<file path="src/rtl/control_fsm.sv">
// Multi-cycle main control unit for the MIPS datapath: sequences each instruction
// through FETCH/DECODE/EXECUTE/MEM/WRITEBACK and drives the datapath control lines.
//
// state     | meaning
// IDLE      | waiting for c_i_run
// FETCH     | fetch enable pulse
// DECODE    | latch instruction class, trap unsupported encodings
// EXECUTE   | ALU op; BEQ resolves and retires here
// MEM       | data memory access (LW read, SW write and retire)
// WRITEBACK | register file write, retire
// TRAP      | sticky illegal state, left only by reset
module control_fsm #(
    parameter int OPCODE_WIDTH = 6,
    parameter int FUNCT_WIDTH  = 6,
    parameter int CNT_WIDTH    = 32
) (
    input  logic                    c_clk,
    input  logic                    c_rst,
    input  logic                    c_i_run,
    input  logic [OPCODE_WIDTH-1:0] c_i_opcode,
    input  logic [FUNCT_WIDTH-1:0]  c_i_funct,
    input  logic                    c_i_zero,
    output logic                    c_o_ce,
    output logic                    c_o_RegDst,
    output logic                    c_o_RegWrite,
    output logic                    c_o_ALUSrc,
    output logic                    c_o_MemRead,
    output logic                    c_o_MemWrite,
    output logic                    c_o_MemtoReg,
    output logic                    c_o_pc_src,
    output logic                    c_o_illegal,
    output logic [2:0]              c_o_state,
    output logic [CNT_WIDTH-1:0]    c_o_instr_count
);

    typedef enum logic [2:0] {
        S_IDLE      = 3'd0,
        S_FETCH     = 3'd1,
        S_DECODE    = 3'd2,
        S_EXECUTE   = 3'd3,
        S_MEM       = 3'd4,
        S_WRITEBACK = 3'd5,
        S_TRAP      = 3'd7
    } state_t;

    typedef enum logic [2:0] {
        C_NONE  = 3'd0,
        C_RTYPE = 3'd1,
        C_IALU  = 3'd2,
        C_LW    = 3'd3,
        C_SW    = 3'd4,
        C_BEQ   = 3'd5
    } class_t;

    state_t                 r_state;
    class_t                 r_class;
    logic                   r_illegal;
    logic [CNT_WIDTH-1:0]   r_instr_count;

    class_t                 w_dec_class;
    logic                   w_active;

    always_comb begin
        w_dec_class = C_NONE;
        if (c_i_opcode == OPCODE_WIDTH'(6'h00)) begin
            case (c_i_funct)
                FUNCT_WIDTH'(6'h20),
                FUNCT_WIDTH'(6'h22),
                FUNCT_WIDTH'(6'h24),
                FUNCT_WIDTH'(6'h25),
                FUNCT_WIDTH'(6'h2A): w_dec_class = C_RTYPE;
                default:             w_dec_class = C_NONE;
            endcase
        end else begin
            case (c_i_opcode)
                OPCODE_WIDTH'(6'h08),
                OPCODE_WIDTH'(6'h0A),
                OPCODE_WIDTH'(6'h0C),
                OPCODE_WIDTH'(6'h0D): w_dec_class = C_IALU;
                OPCODE_WIDTH'(6'h23): w_dec_class = C_LW;
                OPCODE_WIDTH'(6'h2B): w_dec_class = C_SW;
                OPCODE_WIDTH'(6'h04): w_dec_class = C_BEQ;
                default:              w_dec_class = C_NONE;
            endcase
        end
    end

    always_ff @(posedge c_clk or negedge c_rst) begin
        if (!c_rst) begin
            r_state       <= S_IDLE;
            r_class       <= C_NONE;
            r_illegal     <= 1'b0;
            r_instr_count <= '0;
        end else begin
            case (r_state)
                S_IDLE: begin
                    if (c_i_run) r_state <= S_FETCH;
                end
                S_FETCH: r_state <= S_DECODE;
                S_DECODE: begin
                    r_class <= w_dec_class;
                    if (w_dec_class == C_NONE) begin
                        r_state   <= S_TRAP;
                        r_illegal <= 1'b1;
                    end else begin
                        r_state <= S_EXECUTE;
                    end
                end
                S_EXECUTE: begin
                    case (r_class)
                        C_RTYPE, C_IALU: r_state <= S_WRITEBACK;
                        C_LW, C_SW:      r_state <= S_MEM;
                        C_BEQ: begin
                            r_instr_count <= r_instr_count + 1'b1;
                            r_state       <= c_i_run ? S_FETCH : S_IDLE;
                        end
                        default: begin
                            r_state   <= S_TRAP;
                            r_illegal <= 1'b1;
                        end
                    endcase
                end
                S_MEM: begin
                    if (r_class == C_LW) begin
                        r_state <= S_WRITEBACK;
                    end else begin
                        r_instr_count <= r_instr_count + 1'b1;
                        r_state       <= c_i_run ? S_FETCH : S_IDLE;
                    end
                end
                S_WRITEBACK: begin
                    r_instr_count <= r_instr_count + 1'b1;
                    r_state       <= c_i_run ? S_FETCH : S_IDLE;
                end
                S_TRAP: r_state <= S_TRAP;
                default: begin
                    r_state   <= S_TRAP;
                    r_illegal <= 1'b1;
                end
            endcase
        end
    end

    // Static controls follow the latched class only while an instruction is in flight.
    assign w_active = (r_state == S_EXECUTE) || (r_state == S_MEM) || (r_state == S_WRITEBACK);

    assign c_o_ce          = (r_state == S_FETCH);
    assign c_o_RegDst      = w_active && (r_class == C_RTYPE);
    assign c_o_ALUSrc      = w_active && ((r_class == C_IALU) || (r_class == C_LW) || (r_class == C_SW));
    assign c_o_MemtoReg    = w_active && (r_class == C_LW);
    assign c_o_RegWrite    = (r_state == S_WRITEBACK);
    assign c_o_MemRead     = (r_state == S_MEM) && (r_class == C_LW);
    assign c_o_MemWrite    = (r_state == S_MEM) && (r_class == C_SW);
    assign c_o_pc_src      = (r_state == S_EXECUTE) && (r_class == C_BEQ) && c_i_zero;
    assign c_o_illegal     = r_illegal;
    assign c_o_state       = r_state;
    assign c_o_instr_count = r_instr_count;

endmodule

</file>
<file path="config.mk">
export PLATFORM = ihp-sg13g2
export DESIGN_NAME = control_fsm
export DESIGN_NICKNAME = d
export VERILOG_FILES = /design/src/rtl/control_fsm.sv
export SDC_FILE = /design/constraint.sdc
export NUM_CORES = 1
export LEC_CHECK = 0
export CORE_UTILIZATION = 40
export CTS_CLUSTER_SIZE = 6
export DETAILED_ROUTE_END_ITERATION = 7
export DONT_BUFFER_PORTS = 1
export GPL_ROUTABILITY_DRIVEN = 0
export SLEW_MARGIN = 20
export SYNTH_ARGS = -nofsm -noshare
export SYNTH_HDL_FRONTEND = slang
export SYNTH_SLANG_ARGS = --single-unit
</file>
<file path="constraint.sdc">
create_clock -name c_clk -period 1.7 [get_ports c_clk]
set_input_delay 0.17 -clock c_clk [delete_from_list [all_inputs] [get_ports c_clk]]
set_output_delay 0.17 -clock c_clk [all_outputs]
set_load 0.03 [all_outputs]
</file>
<file path="ihp-sg13g2_excerpts/config.mk">
# Some lines of ihp-sg13g2/config.mk
# A value set with ?= is a default, which the design's own settings replace.
export DONT_USE_CELLS += \
sg13g2_lgcp_1 \
sg13g2_sighold \
sg13g2_slgcp_1 \
sg13g2_dfrbp_2
export IO_PLACER_V ?= Metal2
export IO_PLACER_H ?= Metal3
export CORE_MARGIN ?= 17.5
export PLACE_DENSITY ?= 0.65
export MIN_ROUTING_LAYER    ?= Metal2
export MAX_ROUTING_LAYER    ?= Metal5
</file>
<file path="ihp-sg13g2_excerpts/tech.lef">
# Some lines of ihp-sg13g2/lef/sg13g2_tech.lef
LAYER Metal1
  TYPE ROUTING ;
  DIRECTION HORIZONTAL ;
  PITCH 0.42 ;
  WIDTH 0.16 ;
END Metal1
LAYER Metal2
  TYPE ROUTING ;
  DIRECTION VERTICAL ;
  PITCH 0.48 ;
  WIDTH 0.20 ;
END Metal2
LAYER Metal3
  TYPE ROUTING ;
  DIRECTION HORIZONTAL ;
  PITCH 0.42 ;
  WIDTH 0.20 ;
END Metal3
LAYER Metal4
  TYPE ROUTING ;
  DIRECTION VERTICAL ;
  PITCH 0.48 ;
  WIDTH 0.20 ;
END Metal4
LAYER Metal5
  TYPE ROUTING ;
  DIRECTION HORIZONTAL ;
  PITCH 0.42 ;
  WIDTH 0.20 ;
END Metal5
# Some lines of ihp-sg13g2/lef/sg13g2_stdcell.lef
SITE CoreSite
  CLASS CORE ;
  SIZE 0.48 BY 3.78 ;
END CoreSite
</file>
<file path="ihp-sg13g2_excerpts/setRC.tcl">
# Some lines of ihp-sg13g2/setRC.tcl
# Resistance in kohm and capacitance in pF, per um of wire. Final timing uses extracted values instead.
set_layer_rc -layer Metal2 -resistance 2.53519E-03 -capacitance 1.69121E-04
set_layer_rc -layer Metal3 -resistance 1.54329E-03 -capacitance 1.82832E-04
set_layer_rc -layer Metal4 -resistance 6.31424E-04 -capacitance 1.66454E-04
set_layer_rc -layer Metal5 -resistance 6.84051E-04 -capacitance 8.57431E-05
set_wire_rc -signal -resistance 2.07259E-03 -capacitance 1.73072E-04
set_wire_rc -clock -resistance 2.48603E-03 -capacitance 1.44812E-04
</file>
<file path="ihp-sg13g2_excerpts/cells.lib">
/* An excerpt, not the whole library; the values are those that the flow read. Cells: for some kinds
   of gate, the type with the most total area after synthesis of run 1. It also covers part of the
   worst setup path after synthesis of run 1. Delay tables are given for some arcs of that path.
   Other cells, attributes and tables are omitted. */
/* ihp-sg13g2/lib/sg13g2_stdcell_typ_1p20V_25C.lib */
library (sg13g2_stdcell_typ_1p20V_25C) {
  delay_model : table_lookup;
  capacitive_load_unit (1,pf);
  leakage_power_unit : "1pW";
  time_unit : "1ns";
  voltage_unit : "1V";
  nom_temperature : 25;
  nom_voltage : 1.2;
  operating_conditions (sg13g2_stdcell_typ_1p20V_25C) {
    process : 1;
    temperature : 25;
    voltage : 1.2;
  }
  lu_table_template (TIMING_DELAY_7x7ds1) {
    variable_1 : input_net_transition;
    variable_2 : total_output_net_capacitance;
  }
  cell (sg13g2_buf_16) {
    area : 45.36;
    pin (X) {
      direction : "output";
      function : "A";
      timing () {
        related_pin : "A";
        timing_sense : positive_unate;
        timing_type : combinational;
        cell_rise (TIMING_DELAY_7x7ds1) {
          index_1 ("0.0186, 0.0966, 0.174, 0.3294, 0.6408, 1.263, 2.5074");
          index_2 ("0.001, 0.3744, 0.624, 1.0368, 1.728, 2.88, 4.8");
          values ( \
            "0.0559696, 0.129942, 0.174003, 0.246122, 0.366899, 0.567565, 0.901839", \
            "0.09361, 0.168776, 0.212744, 0.284899, 0.405533, 0.606663, 0.940961", \
            "0.118026, 0.195208, 0.238981, 0.311206, 0.431669, 0.632459, 0.966917", \
            "0.153532, 0.234971, 0.278392, 0.350112, 0.470125, 0.670778, 1.00496", \
            "0.20233, 0.294003, 0.336776, 0.408536, 0.527923, 0.72739, 1.06152", \
            "0.267844, 0.375442, 0.419163, 0.490642, 0.60992, 0.808407, 1.14129", \
            "0.357741, 0.487835, 0.534002, 0.609052, 0.728364, 0.926306, 1.25873" \
          );
        }
      }
    }
    pin (A) {
      direction : "input";
      capacitance : 0.0170499;
    }
  }
  cell (sg13g2_dfrbpq_1) {
    area : 48.9888;
    cell_leakage_power : 510.516;
    pin (Q) {
      direction : "output";
      function : "IQ";
    }
    pin (CLK) {
      direction : "input";
      capacitance : 0.00276968;
    }
    pin (D) {
      direction : "input";
      capacitance : 0.00141962;
    }
    pin (RESET_B) {
      direction : "input";
      capacitance : 0.00508666;
    }
    ff (IQ,IQN) {
      clear : "RESET_B'";
      clocked_on : "CLK";
      next_state : "D";
    }
  }
  cell (sg13g2_nand3_1) {
    area : 9.072;
    cell_leakage_power : 87.1848;
    pin (Y) {
      direction : "output";
      function : "!(A*B*C)";
      timing () {
        related_pin : "A";
        timing_sense : negative_unate;
        timing_type : combinational;
        cell_fall (TIMING_DELAY_7x7ds1) {
          index_1 ("0.0186, 0.0966, 0.174, 0.3294, 0.6408, 1.263, 2.5074");
          index_2 ("0.001, 0.0234, 0.039, 0.0648, 0.108, 0.18, 0.3");
          values ( \
            "0.0439296, 0.180243, 0.273306, 0.426913, 0.684112, 1.11264, 1.82685", \
            "0.0694206, 0.217081, 0.310674, 0.464647, 0.722055, 1.15111, 1.86538", \
            "0.0856332, 0.252329, 0.347774, 0.502035, 0.759518, 1.18809, 1.90242", \
            "0.108146, 0.311207, 0.416124, 0.575859, 0.834069, 1.2623, 1.97746", \
            "0.140848, 0.401689, 0.527262, 0.708536, 0.98259, 1.41476, 2.12781", \
            "0.187646, 0.531913, 0.692326, 0.915855, 1.23504, 1.70455, 2.43509", \
            "0.254861, 0.712685, 0.926169, 1.21319, 1.61689, 2.17871, 2.99382" \
          );
        }
      }
    }
    pin (A) {
      direction : "input";
      capacitance : 0.00287977;
    }
    pin (B) {
      direction : "input";
      capacitance : 0.00300949;
    }
    pin (C) {
      direction : "input";
      capacitance : 0.00297917;
    }
  }
  cell (sg13g2_nor3_1) {
    area : 9.072;
    cell_leakage_power : 95.0841;
    pin (Y) {
      direction : "output";
      function : "!(A+B+C)";
    }
    pin (A) {
      direction : "input";
      capacitance : 0.00301098;
    }
    pin (B) {
      direction : "input";
      capacitance : 0.00302226;
    }
    pin (C) {
      direction : "input";
      capacitance : 0.00289876;
    }
  }
  cell (sg13g2_o21ai_1) {
    area : 9.072;
    pin (Y) {
      direction : "output";
      function : "!((A1+A2)*B1)";
      timing () {
        related_pin : "A1";
        timing_sense : negative_unate;
        timing_type : combinational;
        cell_rise (TIMING_DELAY_7x7ds1) {
          index_1 ("0.0186, 0.0966, 0.174, 0.3294, 0.6408, 1.263, 2.5074");
          index_2 ("0.001, 0.0234, 0.039, 0.0648, 0.108, 0.18, 0.3");
          values ( \
            "0.0668415, 0.223627, 0.330984, 0.508018, 0.804765, 1.29807, 2.12143", \
            "0.0953483, 0.256032, 0.363672, 0.540956, 0.837477, 1.33134, 2.15476", \
            "0.113884, 0.283765, 0.391799, 0.569293, 0.86581, 1.36012, 2.18272", \
            "0.14018, 0.334521, 0.447091, 0.626565, 0.923634, 1.41808, 2.24234", \
            "0.177062, 0.419033, 0.545726, 0.737104, 1.04045, 1.5361, 2.35958", \
            "0.230108, 0.545586, 0.69841, 0.92049, 1.25197, 1.76604, 2.59242", \
            "0.311662, 0.729801, 0.929623, 1.20332, 1.59581, 2.17108, 3.04503" \
          );
        }
      }
    }
    pin (A1) {
      direction : "input";
      capacitance : 0.00337155;
    }
    pin (A2) {
      direction : "input";
      capacitance : 0.0033406;
    }
    pin (B1) {
      direction : "input";
      capacitance : 0.00320963;
    }
  }
  cell (sg13g2_xnor2_1) {
    area : 14.5152;
    cell_leakage_power : 194.767;
    pin (Y) {
      direction : "output";
      function : "!(A^B)";
    }
    pin (A) {
      direction : "input";
      capacitance : 0.00562179;
    }
    pin (B) {
      direction : "input";
      capacitance : 0.00508831;
    }
  }
}
</file>
# ---- Cells and area after synthesis of run 1, for the excerpt's cell types
# lib_cell count area_um2
set synth_cells_by_type {}
lappend synth_cells_by_type {dfrbpq_1 39 1910.6}
lappend synth_cells_by_type {xnor2_1 21 304.8}
lappend synth_cells_by_type {nand3_1 13 117.9}
lappend synth_cells_by_type {nor3_1 13 117.9}
lappend synth_cells_by_type {o21ai_1 7 63.5}
lappend synth_cells_by_type {buf_16 1 45.4}
lappend synth_cells_by_type {{types not in the excerpt (21)} 124 1211.8}
lappend synth_cells_by_type {{all cells} 218 3771.9}

# ---- Slew, load and delay along the worst setup path after synthesis of run 1
# Ideal clock, no wire load.
dict set report synth_path_start {
  path_type {flip-flop to flip-flop}
  launch_clk_at_ns 0.0000
}
# lib_cell arc edge_in_out input_transition_ns fanout load_cap_pF arc_delay_ns
set synth_arcs {}
lappend synth_arcs {dfrbpq_1 {CLK -> Q} {rise -> rise} 0.0000 2 0.0473 0.2790}
lappend synth_arcs {buf_16 {A -> X} {rise -> rise} 0.1990 10 0.0289 0.1296}
lappend synth_arcs {nand3b_1 {B -> Y} {rise -> fall} 0.0299 5 0.0155 0.1488}
lappend synth_arcs {o21ai_1 {A1 -> Y} {fall -> rise} 0.1527 4 0.0107 0.1813}
lappend synth_arcs {nand3_1 {A -> Y} {rise -> fall} 0.1494 3 0.0096 0.1419}
lappend synth_arcs {buf_4 {A -> X} {fall -> fall} 0.1203 10 0.0408 0.1357}
lappend synth_arcs {nor3_1 {A -> Y} {fall -> rise} 0.0482 1 0.0051 0.1231}
lappend synth_arcs {xnor2_1 {B -> Y} {rise -> rise} 0.1410 1 0.0014 0.1138}
dict set report synth_path_end {
  arrival_time_ns 1.2531
  required_time_ns 1.5701
  setup_slack_ns 0.3170
}

==> key figures, run 1 <==
Status
  • Status: completed

Critical path
  • CP Launch Point: c_o_state[2]$_DFFE_PN0P_
  • Worst path depth: 7
  • Crit path max fanout: 8
  • Crit path cell chain: nand2b_1 -> buf_1 -> o21ai_1 -> nand3_1 -> buf_8 -> nor3_2 -> xor2_1
  • Max incr delay on CP: 0.38 ns
  • CP Capture Type: flip-flop
  • End of the critical path: c_o_instr_count[31]$_DFFE_PN0P_
  • Crit Path Class: reg2reg
  • Reg2Reg Setup Slack: 0.22 ns
  • CP delay by family, top: simple AND/OR/NAND/NOR gates
  • Critical Path RT: 1.80 ns
  • RR Endpoint: c_o_instr_count[31]$_DFFE_PN0P_
  • R2r startpoint: c_o_state[2]$_DFFE_PN0P_
  • WP data arrival: 1.58 ns
  • Path depth of the worst reg2reg path: 7
  • Worst Path Buf+Inv: 2
  • Startpoint Class: flip-flop
  • Slowest cell on the critical path: nand3_1

Timing
  • Slew of the pin with the lowest slew margin: 0.452 ns
  • Max frequency: 677 MHz
  • Ratio of final minimum period to clock period: 0.869
  • Setup TNS: 0 ns
  • Minimum clock period: 1.48 ns
  • Max-fanout violation count: 0
  • Hold Violations, Final: 0
  • Final setup vio count: 0
  • RSZ-0062 raised after global routing: false
  • Slew headroom: 0.820
  • Final Max Slew Viols: 0
  • Worst Skew: 0.00368 ns

Power
  • Max rail drop VDD: 3.88 mV
  • Power Dens Cells: 516 nW/µm²
  • Total power draw: 0.00205 W
  • Pleak: 335 nW

Layout
  • NumNets Final: 261
  • Fin area: 3980 µm²
  • Diode count: 0
  • Post-route insts no fill: 244
  • Area Growth Syn to Fin: 5.48%
  • Share of layout cells above drive strength 1: 0.0533

Drt
  • Final ANT Viol Nets: 0
  • Wire length on Metal2: 3440 µm
  • WL/cell: 26.4 µm
  • DR DRC count: 0
  • Detailed-route vias per instance: 6.11
  • Pre-antenna DRT Iters: 4
  • DRT iter0 DRCs: 60
  • Metal3 WL: 2960 µm
  • Metal4 Routed Length: 31 µm
  • Post-Route WL: 6430 µm
  • DR vias: 1492

Clock network
  • CTS tree: built
  • CTS Root Cell: buf_4
  • Clock transition at path regs: 0.04 ns
  • Post-CTS setup buffer count: 0
  • Hold_buf cts: 0
  • Worst-Skew Late Latency: 0.23 ns
  • TritonCTS Buffers: 9
  • Clock Sink Count: 39
  • Number of gates resized after cts: 0
  • Clock buffer depth: 2
  • H-tree levels: 3

Synthesis
  • Warnings, synthesis: 1
  • Synthesized area: 3770 µm²
  • Synth top cells by count: dfrbpq_1, xnor2_1, inv_1
  • Syn_nets: 234
  • Top cell type's share of synthesized area: 0.507
  • Synth area leader: dfrbpq_1
  • Library cells used by synthesis: 27
  • Count leader, synth: dfrbpq_1
  • Synth top area cells: dfrbpq_1, xnor2_1, xor2_1, nand3_1, nor3_1
  • Top FF cell, synth: dfrbpq_1
  • Synth Area per Inst: 17.3 µm²
  • Post-Syn Instances: 218
  • FF+latch count, synth: 39
  • Share of the yosys chip area belonging to registers: 0.507

Floorplanning
  • Die Y: 132 µm
  • Chip width: 132 µm
  • I/O pin cnt: 60
  • Full die area: 17500 µm²
  • Core ar.: 9120 µm²
  • Initial Util: 0.414
  • Tap cells: 0
  • Row count: 25

GRT
  • Number of global-route vias before repair: 1541
  • Largest net degree at the start of global routing: 40
  • Initial antenna violation count: 0
  • Total grt overflow: 0
  • Global-route wire length before repair: 10000 µm
  • Gr usage total: 0.0528

Placed design
  • I/O Buffers: 0
  • DP Wirelength: 5100 µm
  • Dpl cell area: 3840 µm²
  • Dpl cells: 234

Min path
  • Min-Delay Path Class: in2async

Run
  • Max_cap viols: 0
==> sequential cells by signal, indices dropped and copies added (netlist names) <==
register / cells
c_o_illegal: 1
c_o_state: 3
c_o_instr_count: 32
r_class: 3
==> cell families after synthesis <==
logic type	count (synthesis)	synth area share
AND/OR/NAND/NOR	97	0.239
buffers and inverters	25	0.0548
XOR/XNOR	32	0.123
multiplexers	5	0.0241
AO/OA/AOI/OAI	20	0.0524
flip-flops	39	0.507
==> power by group <==
group          switching, W  internal [W]
Combinational      0.000196     0.0000967
Sequential        0.0000310       0.00134
Clock              0.000199      0.000195
==> worst min-delay path by stage <==
stage | slack [ns] | cells past startpoint | from | endpoint
floorplan | 0.27 | 0 | c_rst | c_o_illegal$_DFFE_PN0P_
global placement | 0.29 | 0 | c_rst | c_o_instr_count[3]$_DFFE_PN0P_
detailed placement | 0.29 | 0 | c_rst | c_o_instr_count[3]$_DFFE_PN0P_
CTS | 0.04 | 0 | c_rst | c_o_instr_count[3]$_DFFE_PN0P_
global route | 0.02 | 0 | c_rst | c_o_instr_count[3]$_DFFE_PN0P_
finish | 0.04 | 0 | c_rst | c_o_instr_count[3]$_DFFE_PN0P_
==> final cells by class <==
cell class                      count  area (µm²)
Inverter                           20         109
Timing Repair Buffer               21         169
Multi-Input combinational cell    154        1650
Clock buffer                        9         131
Fill cell                         558        5140
Clock inverter                      1        5.44
Sequential cell                    39        1910
==> per-stage QoR <==
step / util / setup slack [ns] / hold WS (ns)
final: 0.436 / 0.222 / 0.0406
after CTS: 0.436 / 0.223 / 0.0437
after global routing: 0.436 / 0.0720 / 0.0219
after floorplan: - / 0.317 / 0.267
after detailed placement: 0.421 / 0.244 / 0.289
after global placement: 0.421 / 0.280 / 0.290
==> layer usage <==
metal / track usage / up-vias / part of all wire
Metal1: - / 819 / -
Metal2: 0.128 / 663 / 0.53
Metal3: 0.0881 / 10 / 0.46
Metal4: 0 / 0 / 0.0048
Metal5: 0 / - / 0
==> cell usage in the layout (no fill, tap or decap) <==
master / netlist / final
nor2_1: 16 / 16
or2_1: 1 / 1
nor3_1: 13 / 13
nand2b_1: 5 / 5
nand3b_1: 2 / 2
nand4_1: 7 / 7
xnor2_1: 21 / 21
a22oi_1: 5 / 5
nor2b_1: 7 / 7
xor2_1: 11 / 11
buf_4: 1 / 9
nor4_1: 4 / 4
nand3_1: 13 / 13
a21oi_1: 6 / 6
o21ai_1: 7 / 7
nand2_1: 16 / 16
mux2_1: 5 / 5
nor3_2: 3 / 3
buf_8: 1 / 1
buf_1: 2 / 20
inv_1: 20 / 21
and3_1: 4 / 4
dfrbpq_1: 39 / 39
and2_1: 3 / 3
a21o_1: 2 / 2
and4_1: 3 / 3
Power figures use the tool's default switching activity.
==> inputs of run 2 (changes only) <==
Settings changed: CORE_UTILIZATION 40 to 59, PLACE_DENSITY set to 0.78.
==> run 2 against run 1 <==
  * Final area about the same
  * Largest cell class unchanged
  * Wire length is 1.3% higher
  * Critical path depth shrank 2
  * Cell count up 0.41%
  * Global-route usage rose by 2.0 points
  * Critical endpoint is now c_o_instr_count[28]$_DFFE_PN0P_
  * Critical path type unchanged
  * Sequential cell count unchanged
  * Register-to-register slack lost 0.096 ns
  * Clock skew rose by 0.0038 ns
  * First-iteration DRC count is 90% higher
  * Setup slack worse by 0.096 ns
==> key figures, run 2 (synthesized netlist as in run 1, its figures left out) <==
Status
  • Status: completed (unchanged)

Clock network
  • Hold_buf cts: 0 (unchanged)
  • CTS tree: built (unchanged)
  • CTS Root Cell: buf_4 (unchanged)
  • Number of gates resized after cts: 0 (unchanged)
  • Clock Sink Count: 39 (unchanged)
  • Clock buffer depth: 2 (unchanged)
  • TritonCTS Buffers: 9 (unchanged)
  • Post-CTS setup buffer count: 0 (unchanged)
  • Clock transition at path regs: 0.04 ns (about the same)
  • Worst-Skew Late Latency: 0.22 ns (was 0.23 ns)
  • H-tree levels: 3 (unchanged)

Drt
  • WL/cell: 26.6 µm (was 26.4 µm)
  • DR DRC count: 0 (unchanged)
  • Detailed-route vias per instance: 6.71 (was 6.11)
  • Final ANT Viol Nets: 0 (unchanged)
  • Post-Route WL: 6520 µm (was 6430 µm)
  • DR vias: 1645 (was 1492)
  • Metal4 Routed Length: 233 µm (was 31 µm)
  • DRT iter0 DRCs: 114 (was 60)
  • Pre-antenna DRT Iters: 4 (unchanged)
  • Metal3 WL: 2670 µm (was 2960 µm)
  • Wire length on Metal2: 3620 µm (was 3440 µm)

Layout
  • Max reg flops: 32 (unchanged)
  • Filler cells: 294 (was 558)
  • Area Growth Syn to Fin: 5.44% (was 5.48%)
  • Share of layout cells above drive strength 1: 0.0531 (was 0.0533)
  • NumNets Final: 262 (was 261)
  • Most common cell after layout, fill and taps aside: dfrbpq_1 (unchanged)
  • Final core occ: 0.660 (was 0.436)
  • Commonest cells after routing, fill and taps aside: dfrbpq_1, inv_1, xnor2_1, buf_1 (was dfrbpq_1, inv_1, xnor2_1)
  • Diode count: 0 (unchanged)

Critical path
  • Critical Path RT: 1.79 ns (was 1.80 ns)
  • Path depth of the worst reg2reg path: 5 (was 7)
  • Crit path max fanout: 7 (was 8)
  • WP data arrival: 1.67 ns (was 1.58 ns)
  • CP Capture Type: flip-flop (unchanged)
  • Reg2Reg Setup Slack: 0.13 ns (was 0.22 ns)
  • R2r startpoint: c_o_instr_count[9]$_DFFE_PN0P_ (was c_o_state[2]$_DFFE_PN0P_)
  • Crit Path Class: reg2reg (unchanged)
  • RR Endpoint: c_o_instr_count[28]$_DFFE_PN0P_ (was c_o_instr_count[31]$_DFFE_PN0P_)
  • Startpoint Class: flip-flop (unchanged)

GRT
  • Gr usage total: 0.0726 (was 0.0528)
  • Initial antenna violation count: 0 (unchanged)
  • Metal4 Usage GRT: 0.000733 (was 0)
  • GR Layer Usage Metal2: 0.196 (was 0.128)
  • Metal3 usage: 0.105 (was 0.0881)
  • Total grt overflow: 0 (unchanged)
  • Largest net degree at the start of global routing: 40 (unchanged)
  • Global-route wire length before repair: 10400 µm (was 10000 µm)
  • Global routing's busiest layer: Metal2 (unchanged)
  • Number of global-route vias before repair: 1561 (was 1541)

Power
  • Sw Pwr: 0.000421 W (was 0.000425 W)
  • Max rail drop VDD: 6.72 mV (was 3.88 mV)
  • Power Dens Cells: 516 nW/µm² (about the same)
  • Sw frac: 0.206 (was 0.207)
  • Gate power share: 0.142 (about the same)
  • Pleak: 146 nW (was 335 nW)
  • Flop pwr share: 0.670 (was 0.666)
  • Part of the power in the clock network: 0.188 (was 0.192)
  • Pint: 0.00163 W (about the same)

Timing
  • Worst Skew: 0.00746 ns (was 0.00368 ns)
  • Final Max Slew Viols: 0 (unchanged)
  • RSZ-0062 raised after global routing: false (unchanged)
  • Ratio of final minimum period to clock period: 0.926 (was 0.869)
  • Minimum clock period: 1.57 ns (was 1.48 ns)
  • Setup TNS: 0 ns (unchanged)
  • Final setup vio count: 0 (unchanged)
  • Slew of the pin with the lowest slew margin: 0.365 ns (was 0.452 ns)
  • Slew headroom: 0.854 (was 0.820)
  • Max-fanout violation count: 0 (unchanged)
  • Setup ws final: 0.126 ns (was 0.222 ns)
  • Hold Violations, Final: 0 (unchanged)
  • Max frequency: 635 MHz (was 677 MHz)

Floorplanning
  • Tap cells: 0 (unchanged)
  • I/O pin cnt: 60 (unchanged)
  • Core ar.: 6020 µm² (was 9120 µm²)
  • Chip width: 115 µm (was 132 µm)
  • Die Y: 115 µm (was 132 µm)
  • Initial Util: 0.626 (was 0.414)
  • Row count: 20 (was 25)
  • Full die area: 13200 µm² (was 17500 µm²)

Run
  • Max_cap viols: 0 (unchanged)

Min path
  • Min-Delay Path Class: in2async (unchanged)

Placed design
  • Setup WS pre-CTS: 0.149 ns (was 0.244 ns)
  • I/O Buffers: 0 (unchanged)
  • DP Wirelength: 5330 µm (was 5100 µm)
[run 2: area by class of cell]
cell class                      count  area [µm²]  area share
Inverter                           20         109      0.0274
Clock buffer                        9         131      0.0328
Clock inverter                      1        5.44     0.00137
Timing Repair Buffer               22         167      0.0420
Multi-Input combinational cell    154        1650       0.416
Sequential cell                    39        1910       0.480
[run 2: worst max-delay path, stage by stage (launching register included)]
cell	delay (ns)
dfrbpq_1	0.30
nand4_1	0.26
nor2_1	0.14
nand4_1	0.35
nor4_1	0.25
xor2_1	0.15
[run 2: metrics by stage]
stage	cell area [µm²]	hold WS [ns]	std cells	power, W
2_1_floorplan	3770	0.267	218	0.00163
3_3_place_gp	3840	0.292	235	0.00167
3_5_place_dp	3840	0.288	235	0.00168
4_1_cts	3980	0.0608	245	0.00206
5_1_grt	3980	0.0436	245	0.00212
6_report	3980	0.0476	245	0.00205
[run 2: worst max path at each step]
stage / from / endpoint / slack (ns) / cells after the start
6_report: c_o_instr_count[9]$_DFFE_PN0P_ / c_o_instr_count[28]$_DFFE_PN0P_ / 0.13 / 5
5_1_grt: c_o_instr_count[9]$_DFFE_PN0P_ / c_o_instr_count[28]$_DFFE_PN0P_ / 0.003 / 5
4_1_cts: c_o_instr_count[9]$_DFFE_PN0P_ / c_o_instr_count[28]$_DFFE_PN0P_ / 0.14 / 5
3_5_place_dp: c_o_instr_count[9]$_DFFE_PN0P_ / c_o_instr_count[28]$_DFFE_PN0P_ / 0.15 / 5
3_3_place_gp: c_o_instr_count[9]$_DFFE_PN0P_ / c_o_instr_count[28]$_DFFE_PN0P_ / 0.24 / 5
2_1_floorplan: c_o_state[1]$_DFFE_PN0P_ / c_o_instr_count[24]$_DFFE_PN0P_ / 0.32 / 7
[run 2: per-layer routing]
| layer | share of wire | up-vias |
|---|---|---|
| Metal5 | 0 | - |
| Metal1 | - | 824 |
| Metal3 | 0.41 | 57 |
| Metal4 | 0.036 | 0 |
| Metal2 | 0.55 | 764 |
[run 2: power groups by stage]
stage,combinational (W),clock [W],sequential (W)
floorplan,0.000167,0,0.00146
global placement,0.000279,0,0.00139
detailed placement,0.000291,0,0.00139
CTS,0.000292,0.000390,0.00137
global route,0.000322,0.000418,0.00138
finish,0.000291,0.000385,0.00137
